`src/rtl/clb_cfg_pkg.sv`:
```
// Shared types and width helpers for the configuration-latch loader.
package clb_cfg_pkg;

  typedef enum logic [1:0] {
    ST_IDLE   = 2'd0,
    ST_LOAD   = 2'd1,
    ST_COMMIT = 2'd2,
    ST_DONE   = 2'd3
  } state_e;

  function automatic int clog2_min1(input int n);
    int w;
    w = $clog2(n);
    return (w < 1) ? 1 : w;
  endfunction

  function automatic int word_cnt_w(input int words);
    return clog2_min1(words);
  endfunction

  function automatic int blk_cnt_w(input int num_blocks);
    return clog2_min1(num_blocks);
  endfunction

endpackage

```
`src/rtl/config_word_deserializer.sv`:
```
// Shadow shift register that assembles one latch frame LSB-first from
// WORD_BITS-wide words, plus the in-frame word counter.
module config_word_deserializer
  import clb_cfg_pkg::*;
#(
  parameter int MEM_SIZE  = 16,
  parameter int WORD_BITS = 4
) (
  input  logic                 i_clk,
  input  logic                 i_rst,
  input  logic                 i_shift_en,
  input  logic                 i_clear,
  input  logic [WORD_BITS-1:0] i_data,
  output logic [MEM_SIZE-1:0]  o_shadow,
  output logic                 o_last_word
);

  localparam int WORDS      = MEM_SIZE / WORD_BITS;
  localparam int WORD_CNT_W = word_cnt_w(WORDS);

  logic [MEM_SIZE-1:0]           r_shadow;
  logic [WORD_CNT_W-1:0]         r_word_cnt;
  logic [MEM_SIZE+WORD_BITS-1:0] w_cat;

  // Concatenate-then-slice keeps the shift legal even when MEM_SIZE == WORD_BITS.
  assign w_cat = {i_data, r_shadow};

  always_ff @(posedge i_clk) begin
    if (i_rst) begin
      r_shadow <= '0;
    end else if (i_shift_en) begin
      r_shadow <= w_cat[MEM_SIZE+WORD_BITS-1:WORD_BITS];
    end else begin
      r_shadow <= r_shadow;
    end
  end

  always_ff @(posedge i_clk) begin
    if (i_rst || i_clear) begin
      r_word_cnt <= '0;
    end else if (i_shift_en) begin
      r_word_cnt <= o_last_word ? '0 : r_word_cnt + WORD_CNT_W'(1);
    end else begin
      r_word_cnt <= r_word_cnt;
    end
  end

  assign o_shadow    = r_shadow;
  assign o_last_word = (r_word_cnt == WORD_CNT_W'(WORDS - 1));

endmodule

```
`src/rtl/block_config_loader.sv`:
```
// Sequences a word stream into NUM_BLOCKS latch banks: deserialize a frame,
// then pulse the selected block's cen for one COMMIT cycle.
module block_config_loader
  import clb_cfg_pkg::*;
#(
  parameter int MEM_SIZE   = 16,
  parameter int WORD_BITS  = 4,
  parameter int NUM_BLOCKS = 8
) (
  input  logic                  cclk,
  input  logic                  rst,
  input  logic                  start,
  input  logic                  cfg_valid,
  input  logic [WORD_BITS-1:0]  cfg_data,
  output logic                  cfg_ready,
  output logic [MEM_SIZE-1:0]   config_out,
  output logic [NUM_BLOCKS-1:0] cen,
  output logic                  busy,
  output logic                  done
);

  localparam int BLK_CNT_W = blk_cnt_w(NUM_BLOCKS);

  if (MEM_SIZE % WORD_BITS != 0) begin : g_bad_size
    $error("MEM_SIZE must be a multiple of WORD_BITS");
  end

  state_e                r_state, w_state_nxt;
  logic [BLK_CNT_W-1:0]  r_blk_cnt, w_blk_nxt;
  logic                  w_shift_en, w_clear, w_last_word, w_accept, w_last_blk;

  assign w_accept   = cfg_valid && (r_state == ST_LOAD);
  assign w_last_blk = (r_blk_cnt == BLK_CNT_W'(NUM_BLOCKS - 1));

  always_ff @(posedge cclk) begin
    if (rst) begin
      r_state   <= ST_IDLE;
      r_blk_cnt <= '0;
    end else begin
      r_state   <= w_state_nxt;
      r_blk_cnt <= w_blk_nxt;
    end
  end

  // A start seen in LOAD restarts the pass and swallows any word on that edge.
  always_comb begin
    w_state_nxt = r_state;
    w_blk_nxt   = r_blk_cnt;
    w_shift_en  = 1'b0;
    w_clear     = 1'b0;
    case (r_state)
      ST_IDLE, ST_DONE: begin
        if (start) begin
          w_state_nxt = ST_LOAD;
          w_blk_nxt   = '0;
          w_clear     = 1'b1;
        end else begin
          w_state_nxt = r_state;
        end
      end
      ST_LOAD: begin
        if (start) begin
          w_blk_nxt = '0;
          w_clear   = 1'b1;
        end else if (w_accept) begin
          w_shift_en = 1'b1;
          if (w_last_word) begin
            w_state_nxt = ST_COMMIT;
          end else begin
            w_state_nxt = ST_LOAD;
          end
        end else begin
          w_state_nxt = ST_LOAD;
        end
      end
      ST_COMMIT: begin
        if (w_last_blk) begin
          w_state_nxt = ST_DONE;
        end else begin
          w_state_nxt = ST_LOAD;
          w_blk_nxt   = r_blk_cnt + BLK_CNT_W'(1);
          w_clear     = 1'b1;
        end
      end
      default: begin
        w_state_nxt = ST_IDLE;
        w_blk_nxt   = '0;
        w_clear     = 1'b1;
      end
    endcase
  end

  config_word_deserializer #(
    .MEM_SIZE  (MEM_SIZE),
    .WORD_BITS (WORD_BITS)
  ) u_deser (
    .i_clk       (cclk),
    .i_rst       (rst),
    .i_shift_en  (w_shift_en),
    .i_clear     (w_clear),
    .i_data      (cfg_data),
    .o_shadow    (config_out),
    .o_last_word (w_last_word)
  );

  // Handshake and block enables depend on the state register only.
  always_comb begin
    cen = '0;
    if (r_state == ST_COMMIT) begin
      cen = NUM_BLOCKS'(1) << r_blk_cnt;
    end else begin
      cen = '0;
    end
  end

  assign cfg_ready = (r_state == ST_LOAD);
  assign busy      = (r_state == ST_LOAD) || (r_state == ST_COMMIT);
  assign done      = (r_state == ST_DONE);

endmodule

```
`config.mk`:
```
export PLATFORM = asap7
export DESIGN_NAME = block_config_loader
export DESIGN_NICKNAME = d
export VERILOG_FILES = /design/src/rtl/clb_cfg_pkg.sv /design/src/rtl/config_word_deserializer.sv /design/src/rtl/block_config_loader.sv
export SDC_FILE = /design/constraint.sdc
export NUM_CORES = 1
export LEC_CHECK = 0
export BUFFER_PORTS_ARGS = -buffer_cell BUFx2_ASAP7_75t_R
export CELL_PAD_IN_SITES_DETAIL_PLACEMENT = 0
export CELL_PAD_IN_SITES_GLOBAL_PLACEMENT = 2
export CORE_AREA = 1 1 8.3 8.5
export CORNER = TC
export CTS_BUF_LIST = BUFx4_ASAP7_75t_R BUFx8_ASAP7_75t_R
export CTS_CLUSTER_DIAMETER = 25
export DETAILED_ROUTE_END_ITERATION = 16
export DIE_AREA = 0 0 9.3 9.5
export PLACE_DENSITY_LB_ADDON = 0.1
export SYNTH_ARGS = -nofsm -noshare
export SYNTH_HDL_FRONTEND = slang
export SYNTH_HIERARCHICAL = 1
export SYNTH_MINIMUM_KEEP_SIZE = 0
export SYNTH_SLANG_ARGS = --single-unit
```
`constraint.sdc`:
```
# times in ps, capacitances in fF
create_clock -name cclk -period 300 [get_ports cclk]
set_clock_uncertainty 15 [all_clocks]
set_input_delay 0 -clock cclk [delete_from_list [all_inputs] [get_ports cclk]]
set_output_delay 0 -clock cclk [all_outputs]
set_load 2 [all_outputs]
```
### After elaboration in Yosys (flattened, before gate mapping)

Index checks and enable logic that the tools add are counted.

| operators by class | value |
|---|---|
| equality and inequality tests | 9 |
| mux-type cells | 17 |
| add/subtract/negate cells | 2 |
| shift-type cells | 1 |
| reduce and logical (&&, ||, !) cells | 8 |

Operators with widths:

| cell | number |
|---|---|
| 2-to-1 mux 2 bit | 6 |
| 2-to-1 mux 8 bit | 1 |
| left shift 1 x 3 -> 8 bit, first input constant | 1 |
| == test 2 bit, second input constant | 3 |
| 2-to-1 mux 3 bit | 2 |
| inequality test 2 bit, second input constant | 3 |
| one-hot mux 2 bit (3 select lines) | 1 |
| one-hot mux 3 bit (2 select lines) | 1 |
| 2-to-1 mux 1 bit | 5 |
| AND reduction 2 bit | 2 |
| adder 3 x 1 -> 3 bit, second input constant | 1 |
| == test 3 bit, second input constant | 1 |
| OR reduction 3 bit | 1 |
| adder 2 x 1 -> 2 bit, second input constant | 1 |
| == test 2 x 1 -> 1 bit, second input constant | 1 |
| logical NOT 2 bit | 1 |
| logical OR 1 bit | 2 |
| inequality test 2 x 1 -> 1 bit, second input constant | 1 |
| one-hot mux 1 bit (2 select lines) | 1 |
| OR reduction 2 bit | 1 |
| logical AND 1 bit | 1 |

| storage, ports and cells | value |
|---|---|
| output and inout port bits | 27 |
| input port bits | 8 |
| register bits after elaboration | 23 |

### Longest topological paths before layout

Gate-level depths: netlist (run 1).

| depth | value |
|---|---|
| word-level depth | 5 |
| gate-level depth with buffers | 7 |
| mapped depth without buffers | 6 |

### By module

The synthesis (run 1) kept the hierarchy.

By module, submodules not included:

| module | cells each | area an instance (um^2) | sequential area each (um^2) | times used |
|---|---|---|---|---|
| config_word_deserializer | 80 | 10.818 | 5.249 | 1 |
| block_config_loader | 42 | 4.826 | 1.458 | 1 |

### Worst setup path after synthesis (run 1)

Ideal clock, no wire load.

| timing | value |
|---|---|
| path type | reg-to-reg |
| start point | reg r_state[0] |
| end point | reg u_deser.r_word_cnt[1] |
| required time | 264.5 ps |
| path slack | 36.0 ps |
| stages on the path, launching flop included | 8 |
| arrival | 228.6 ps |
| clock period less this slack | 264.0 ps |
| buffers on the path | 1 |
| cells stage by stage | DFFHQNx1 > INVx2 > AND2x2 > AND3x1 > BUFx12f > INVx5 > OAI21x1 > AND4x2 |

| on the way | value |
|---|---|
| word-level cells in the longest chain between the ends | 5 |
| elaborated cells on any way between the ends | 11 |

Ends and longest elaborated chain:

| what | line | RTL |
|---|---|---|
| start, declared | block_config_loader.sv:28 | `state_e r_state, w_state_nxt;` |
| start signal, assigned | block_config_loader.sv:40 | `r_state <= w_state_nxt;` |
| == test 2 x 1 -> 1 bit (*) | -- |  |
| net cfg_ready | block_config_loader.sv:15 | `output logic cfg_ready,` |
| logical AND 1 bit | block_config_loader.sv:32 | `assign w_accept = cfg_valid && (r_state == ST_LOAD);` |
| 2-to-1 mux 1 bit | block_config_loader.sv:65 | `end else if (w_accept) begin` |
| 2-to-1 mux 1 bit | block_config_loader.sv:62 | `if (start) begin` |
| 2-to-1 mux 1 bit (*) | block_config_loader.sv:51 | `case (r_state)` |
| net w_shift_en | block_config_loader.sv:30 | `logic w_shift_en, w_clear, w_last_word, w_accept, w_last_blk;` |
| end signal, assigned | config_word_deserializer.sv:42 | `r_word_cnt <= o_last_word ? '0 : r_word_cnt + WORD_CNT_W'(1);` |
| end signal, assigned | config_word_deserializer.sv:44 | `r_word_cnt <= r_word_cnt;` |
| end, declared | config_word_deserializer.sv:22 | `logic [WORD_CNT_W-1:0] r_word_cnt;` |

Mark *: on every way through the listed nets, which the timed path passes. The rest lies on a longest branch.
A chain may end at the register's enable or synchronous reset.

### Worst setup path in the final report (run 1)

| timing | value |
|---|---|
| start point | reg r_state[1] |
| end point | out cen[3] |

| on the way | value |
|---|---|
| word-level cells in the longest chain between the ends | 2 |

Ends and longest elaborated chain:

| what | line | RTL |
|---|---|---|
| == test 2 bit | block_config_loader.sv:109 | `if (r_state == ST_COMMIT) begin` |
| 2-to-1 mux 8 bit | block_config_loader.sv:109 |  |
| end, declared | block_config_loader.sv:17 | `output logic [NUM_BLOCKS-1:0] cen,` |

No other way between the ends.

==> results of run 1 <==
[sequential cells by signal, summed over array words and instances, names as in the netlist]
name,flops
r_blk_cnt,3
r_state,2
u_deser/o_shadow,16
u_deser/r_word_cnt,2
[cell usage in the layout (no fill, tap or decap)]
cell      netlist  layout
AND3x1          5       5
BUFx4           0       3
OA21x2          1       1
BUFx3           1       3
NAND2x1        18      18
INVx4           0       1
NOR2x1          3       3
BUFx6f          0       1
AOI211x1        1       1
AND2x2          2       2
XOR2x1          1       1
AND4x2          1       1
AOI21x1         4       4
OR5x1           1       1
INVx5           1       1
OAI21x1         1       1
DFFHQNx1       23      23
INVx2           2       2
AO21x1          4       4
AND3x4          1       1
INVx1          24      24
OA211x2        16      16
OR2x2           1       1
OR3x1           4       4
BUFx2           1      59
AND4x1          4       4
[kinds of logic after synthesis]
| kind of cell | after synthesis | synth area share |
|---|---|---|
| buffers and inverters | 31 | 0.125 |
| AOI/OAI and AO/OA | 27 | 0.197 |
| DFF | 23 | 0.429 |
| xor gates and xnor gates | 1 | 0.0112 |
| and+or+nand+nor | 40 | 0.239 |
[power by group]
group / total, mW / switching [mW] / internal, mW
Clock: 0.0509 / 0.0310 / 0.0199
Sequential: 0.0967 / 0.00228 / 0.0944
Combinational: 0.0262 / 0.0124 / 0.0138
[worst min-delay path, stage by stage]
cell     delay (ps)
BUFx2            15
BUFx2            17
BUFx2            17
OA211x2          29
BUFx2            18
[through the flow]
step / power [mW] / hold WS (ps) / std cells / cell area [um^2] / setup slack [ps]
2_1_floorplan: 0.116 / -20.3 / 122 / 15.6 / 36.0
3_3_place_gp: 0.122 / 11.8 / 210 / 19.4 / 45.2
3_5_place_dp: 0.122 / 11.4 / 210 / 19.4 / 40.7
4_1_cts: 0.175 / 8.42 / 239 / 21.6 / 27.9
5_1_grt: 0.179 / 7.91 / 239 / 21.6 / 18.8
6_report: 0.174 / 9.64 / 239 / 21.6 / 27.0
[worst max-delay path by stage]
stage | startpoint | endpoint | cells past startpoint
after global placement | r_state[0] | u_deser/r_word_cnt[0] | 7
final | r_state[1] | cen[3] | 5
after CTS | r_state[1] | cen[3] | 5
after detailed placement | r_state[0] | u_deser/r_word_cnt[0] | 7
after global routing | r_state[1] | cen[3] | 5
after floorplan | r_state[0] | u_deser/r_word_cnt[1] | 7
[metal layers]
layer | part of all wire | global-route usage | wire length (um) | up-vias
M1 | - | - | - | 525
M2 | 0.46 | 0.102 | 140 | 645
M3 | 0.41 | 0.0739 | 126 | 65
M4 | 0.068 | 0.0161 | 21 | 24
M5 | 0.059 | 0.0201 | 18 | 0
M6 | 0 | 0 | 0 | 0
M7 | 0 | 0 | 0 | -
[area by class of cell]
cell class,count,area [um^2]
Timing Repair Buffer,63,4.71
Sequential cell,23,6.71
Tap cell,54,1.57
Clock inverter,1,0.0875
Clock buffer,3,0.306
Fill cell,293,31.1
Multi-Input combinational cell,68,6.98
Inverter,27,1.27
[repair_timing]
action / 4_1_cts / 5_1_grt
endpoints found under the hold margin: 11 / 0
gates resized for setup: 0 / 0
hold buffers: 25 / 0
setup buffers: 0 / 0
==> metrics.md, run 1 <==
| Metric | Value |
|---|---|
| Final period util | 0.910 |
| Synth top cells by count | 24 x INVx1, 23 x DFFHQNx1, 18 x NAND2x1 |
| Most frequent cell after synthesis | INVx1 |
| Final core occ | 0.410 |
| Sequential share of the synthesized area | 0.429 |
| Via count | between 1000 and 1500 |
| Final hold vios | 0 |
| Crit end category | primary output |
| Async SR Flop Fraction | 0 |
| CP max FO | 5 |
| Final slew viol count | 0 |
| Max-Cap Viols | 0 |
| Yosys warns | 33 |
| CP max-delay cell | DFFHQNx1 |
| Vias in the first global route | ~1200 |
| Area grow syn2layout | 38.3% |
| Hold endpoint | u_deser/o_shadow[13] |
| Vias per cell | 5.27 |
| H-tree levels | 1 |
| Core ar. | about 53 um^2 |
| CTS sink cnt | 23 |
| Dpl hpwl | 223 um |
| Top-area cell type share of the netlist area | 0.429 |
| Clock Latency Late Sink | around 54 ps |
| Worst path cell trace | BUFx3 > INVx1 > AND3x1 > AND3x4 > BUFx2 |
| RSZ-0062 raised after global routing | no |
| Root Driver | BUFx4 |
| CP startpoint kind | register |
| Synth Flop Type | DFFHQNx1 |
| Setup TNS | 0 ps |
| N_diodes | 0 |
| Outcome | completed |
| FF-to-FF End | u_deser/r_word_cnt[0] |
| Synth Instances | 122 |
| CTS tree | built |
| Die area | 88.4 um^2 |
| R2R Setup Slk | 41 ps |
| Synth Area per Inst | 0.128 um^2 |
| CTS Buf Count | 3 |
| TritonRoute pass-1 iters | 4 |
| Share of layout cells above drive strength 1 | 0.497 |
| Routed wirelength normalized by instance count | 1.28 um |
| Detailed Route WL | 307 um |
| Clock transition at path regs | 27 ps |
| PD cells | 8030 nW/um^2 |
| Crit path max-delay family | simple AND/OR/NAND/NOR gates |
| Slew @ Worst Pin | 96.4 ps |
| CP Buf/Inv Count | 3 |
| Reg2reg start | r_state[0] |
| Clk buf depth | 2 |
| # nets final | 194 |
| Starting density of the core | 0.297 |
| Hold Crit Start | cfg_data[1] |
| IO Count | 35 |
| Post-DRT Antenna Nets | 0 |
| Hold Path Stages | 5 |
| Placer Congestion | 0.518 |
| Maximum vdd drop | approximately 2 mV |
| Area contributors post-synth | DFFHQNx1 43%, OA211x2 12%, NAND2x1 10% |
| Worst Hold Class | primary input to register |
| Critical Path RT | between 200 and 300 ps |
| Largest area contributor in the netlist | DFFHQNx1 |
| Pin count of the biggest net entering global routing | 26 |
| GR Util All Layers | 0.0432 |
| Starting DRT DRC Count | 22 |
| Grt ovf | 0 |
| Slew margin rel. | 0.699 |
| FF-to-FF path depth | 7 |
| Die H | between 9 and 10 um |
| First-pass GRT wire length | 485 um |
| Slowest cell delay on critical path | ~57 ps |
| Die Span X | 9.30 um |
| FMAX | 3660 MHz |
| Residual DRC | 0 |
| Syn_nets | 130 |
| Critical path arrival | 258 ps |
| Final setup fails | 0 |
| Static Leak | 20.6 nW |
| Post-synthesis cell type count | 24 |
| Minimum clock period | ~270 ps |
| Post-Syn Area | 15.6 um^2 |
| I/O Buffers | 34 |
| Worst setup path category | register to primary output |
| #FFs+latches synth | 23 |
| # rows | 27 |
Power figures use the tool's default switching activity.
==> run 2: changes to the inputs <==
--- a/config.mk
+++ b/config.mk
@@ -8,15 +8,13 @@
 export BUFFER_PORTS_ARGS = -buffer_cell BUFx2_ASAP7_75t_R
 export CELL_PAD_IN_SITES_DETAIL_PLACEMENT = 0
 export CELL_PAD_IN_SITES_GLOBAL_PLACEMENT = 2
-export CORE_AREA = 1 1 8.3 8.5
+export CORE_AREA = 1 1 8.4 8.6
 export CORNER = TC
 export CTS_BUF_LIST = BUFx4_ASAP7_75t_R BUFx8_ASAP7_75t_R
 export CTS_CLUSTER_DIAMETER = 25
 export DETAILED_ROUTE_END_ITERATION = 16
-export DIE_AREA = 0 0 9.3 9.5
+export DIE_AREA = 0 0 9.4 9.6
 export PLACE_DENSITY_LB_ADDON = 0.1
 export SYNTH_ARGS = -nofsm -noshare
 export SYNTH_HDL_FRONTEND = slang
-export SYNTH_HIERARCHICAL = 1
-export SYNTH_MINIMUM_KEEP_SIZE = 0
 export SYNTH_SLANG_ARGS = --single-unit
==> metrics.md, run 2 <==
| Metric | Value |
|---|---|
| PD cells | 8080 nW/um^2 (was 8030 nW/um^2) |
| Total placed instance area | 20.0 um^2 (was 19.4 um^2) |
| Largest area contributor in the netlist | DFFHQNx1 (unchanged) |
| Maximum vdd drop | 2.12 mV (was 2.01 mV) |
| Number of flip-flops in the largest register | 16 (unchanged) |
| Design Area, Final | 22.0 um^2 (was 21.6 um^2) |
| Final setup fails | 0 (unchanged) |
| Share of layout cells above drive strength 1 | 0.538 (was 0.497) |
| # nets final | 195 (was 194) |
| Final hold vios | 0 (unchanged) |
| Clk buf depth | 2 (unchanged) |
| Synth Area per Inst | 0.126 um^2 (was 0.128 um^2) |
| Post-CTS Resized | 0 (unchanged) |
| Die H | 9.60 um (was 9.50 um) |
| Synth Flop Type | DFFHQNx1 (unchanged) |
| CTS Hold Bufs | 21 (was 25) |
| FF-to-FF path depth | 5 (was 7) |
| Die area | 90.2 um^2 (was 88.4 um^2) |
| Static Leak | 20.9 nW (was 20.6 nW) |
| Final Instance Count excl. Fillers | 240 (was 239) |
| GR Util All Layers | 0.0451 (was 0.0432) |
| Setup Fix Bufs, Post-CTS | 0 (unchanged) |
| CTS sink cnt | 23 (unchanged) |
| Most frequent cells in the layout | 55 x BUFx2, 23 x INVx1, 23 x DFFHQNx1 (was 59 x BUFx2, 24 x INVx1, 23 x DFFHQNx1) |
| Critical path arrival | 306 ps (was 258 ps) |
| CTS tree | built (unchanged) |
| Clock Latency Late Sink | 53 ps (was 54 ps) |
| CTS Buf Count | 3 (unchanged) |
| Pin count of the biggest net entering global routing | 21 (was 26) |
| Async SR Flop Fraction | 0 (unchanged) |
| # rows | 27 (unchanged) |
| Syn_nets | 138 (was 130) |
| Reg2reg start | r_state[0] (unchanged) |
| RSZ-0062 raised after global routing | no (unchanged) |
| Setup TNS | 0 ps (unchanged) |
| Die Span X | 9.40 um (was 9.30 um) |
| Vias in the first global route | 1281 (was 1156) |
| Worst slack, placed | 38.0 ps (was 40.7 ps) |
| Final slew viol count | 0 (unchanged) |
| Post-DRT Antenna Nets | 0 (unchanged) |
| IO Count | 35 (unchanged) |
| Final setup margin | 22.3 ps (was 27.0 ps) |
| Starting DRT DRC Count | 17 (was 22) |
| Most common cell after layout, fill and taps aside | BUFx2 (unchanged) |
| Post-Syn Area | 16.3 um^2 (was 15.6 um^2) |
| Post-synthesis cell type count | 23 (was 24) |
| Max-Cap Viols | 0 (unchanged) |
| Area grow syn2layout | 34.4% (was 38.3%) |
| Starting density of the core | 0.305 (was 0.297) |
| CP startpoint kind | register (unchanged) |
| I/O Buffers | 34 (unchanged) |
| Dpl hpwl | 234 um (was 223 um) |
| Detailed Route WL | 316 um (was 307 um) |
| Sequential share of the synthesized area | 0.410 (was 0.429) |
| Synth top cells by count | 23 x DFFHQNx1, 23 x INVx1, 18 x OA211x2 (was 24 x INVx1, 23 x DFFHQNx1, 18 x NAND2x1) |
| Hold Path Stages | 5 (unchanged) |
| Worst Hold Class | primary input to register (unchanged) |
| Area contributors post-synth | DFFHQNx1 41%, OA211x2 13%, NAND2x1 8.6% (was DFFHQNx1 43%, OA211x2 12%, NAND2x1 10%) |
| Hold endpoint | r_blk_cnt[1] (was u_deser/o_shadow[13]) |
| Placed cell count | 215 (was 210) |
| Placer Congestion | 0.526 (was 0.518) |
| First-pass GRT wire length | 523 um (was 485 um) |
| Residual DRC | 0 (unchanged) |
| Filler instances | 305 (was 293) |
| Final core occ | 0.410 (about the same) |
| Slew @ Worst Pin | 116 ps (was 96.4 ps) |
| Worst setup path category | register to register (was register to primary output) |
| Vias per cell | 5.26 (was 5.27) |
| FF-to-FF End | u_deser.o_shadow[15] (was u_deser/r_word_cnt[0]) |
| R2R Setup Slk | 22 ps (was 41 ps) |
| N_diodes | 0 (unchanged) |
| Core ar. | 53.5 um^2 (was 52.8 um^2) |
| Minimum clock period | 278 ps (was 273 ps) |
| CP max FO | 18 (was 5) |
| Grt ovf | 0 (unchanged) |
| Via count | 1262 (was 1259) |
| Root Driver | BUFx4 (unchanged) |
| Slew margin rel. | 0.636 (was 0.699) |
| Critical Path RT | 329 ps (was 285 ps) |
| Top-area cell type share of the netlist area | 0.410 (was 0.429) |
| Final period util | 0.926 (was 0.910) |
| H-tree levels | 1 (unchanged) |
| #FFs+latches synth | 23 (unchanged) |
| TritonRoute pass-1 iters | 2 (was 4) |
| FMAX | 3600 MHz (was 3660 MHz) |
| Yosys warns | 1 (was 33) |
| Hold Crit Start | start (was cfg_data[1]) |
| Routed wirelength normalized by instance count | 1.32 um (was 1.28 um) |
| Outcome | completed (unchanged) |
| Synth Instances | 130 (was 122) |
| Clock transition at path regs | 25 ps (was 27 ps) |
| Crit end category | register (was primary output) |
[run 2: per-stage QoR]
stage	power, mW	hold WS (ps)
after floorplan	0.120	-19.3
after global placement	0.126	9.91
after detailed placement	0.126	8.34
after CTS	0.179	2.64
after global routing	0.183	5.21
final	0.177	2.82
[run 2: cell type report]
class | count | area (um^2) | area share
multi-input cells | 73 | 7.48 | 0.340
well taps | 54 | 1.57 | 0.0717
flip-flops and latches | 23 | 6.71 | 0.305
inverters | 25 | 1.21 | 0.0551
repair buffers | 61 | 4.59 | 0.209
clock buffers | 4 | 0.408 | 0.0186
[run 2: cells by family (layout without fill, tap and decap cells)]
kind of cell | after synthesis | in the layout | synth area share
AOI/OAI and AO/OA | 28 | 28 | 0.203
xor gates and xnor gates | 1 | 1 | 0.00981
buffers and inverters | 34 | 90 | 0.132
DFF | 23 | 23 | 0.410
and+or+nand+nor | 44 | 44 | 0.244
[run 2: how the worst max path moves through the flow]
| stage | start | end | slack (ps) | cells after the start |
|---|---|---|---|---|
| 4_1_cts | r_state[0] | u_deser.o_shadow[13] | 23 | 5 |
| 6_report | r_state[0] | u_deser.o_shadow[15] | 22 | 5 |
| 5_1_grt | r_state[0] | u_deser.o_shadow[15] | 16 | 5 |
| 3_5_place_dp | r_state[0] | u_deser.o_shadow[10] | 38 | 4 |
| 2_1_floorplan | r_state[1] | u_deser.o_shadow[10] | 43 | 6 |
| 3_3_place_gp | r_state[0] | u_deser.o_shadow[14] | 41 | 4 |
[run 2: worst max-delay path, cell delays in order (launching register included)]
cell and delay (ps):
DFFHQNx1 79, OR4x2 75, BUFx6f 36, NAND2x1 14, OA211x2 27, BUFx2 18
[run 2: power breakdown]
part / internal, mW / leakage [nW] / total [mW] / switching [mW]
registers: 0.0947 / 5.10 / 0.0978 / 0.00309
logic: 0.0155 / 15.3 / 0.0285 / 0.0130
clock network: 0.0241 / 0.477 / 0.0511 / 0.0270
total: 0.134 / 20.9 / 0.177 / 0.0431
[run 2: metal layers]
metal / routed length [um] / global-route usage
M2: 132 / 0.0965
M3: 142 / 0.0853
M4: 23 / 0.0224
M5: 17 / 0.0166
M6: 0 / 0
M7: 0 / 0
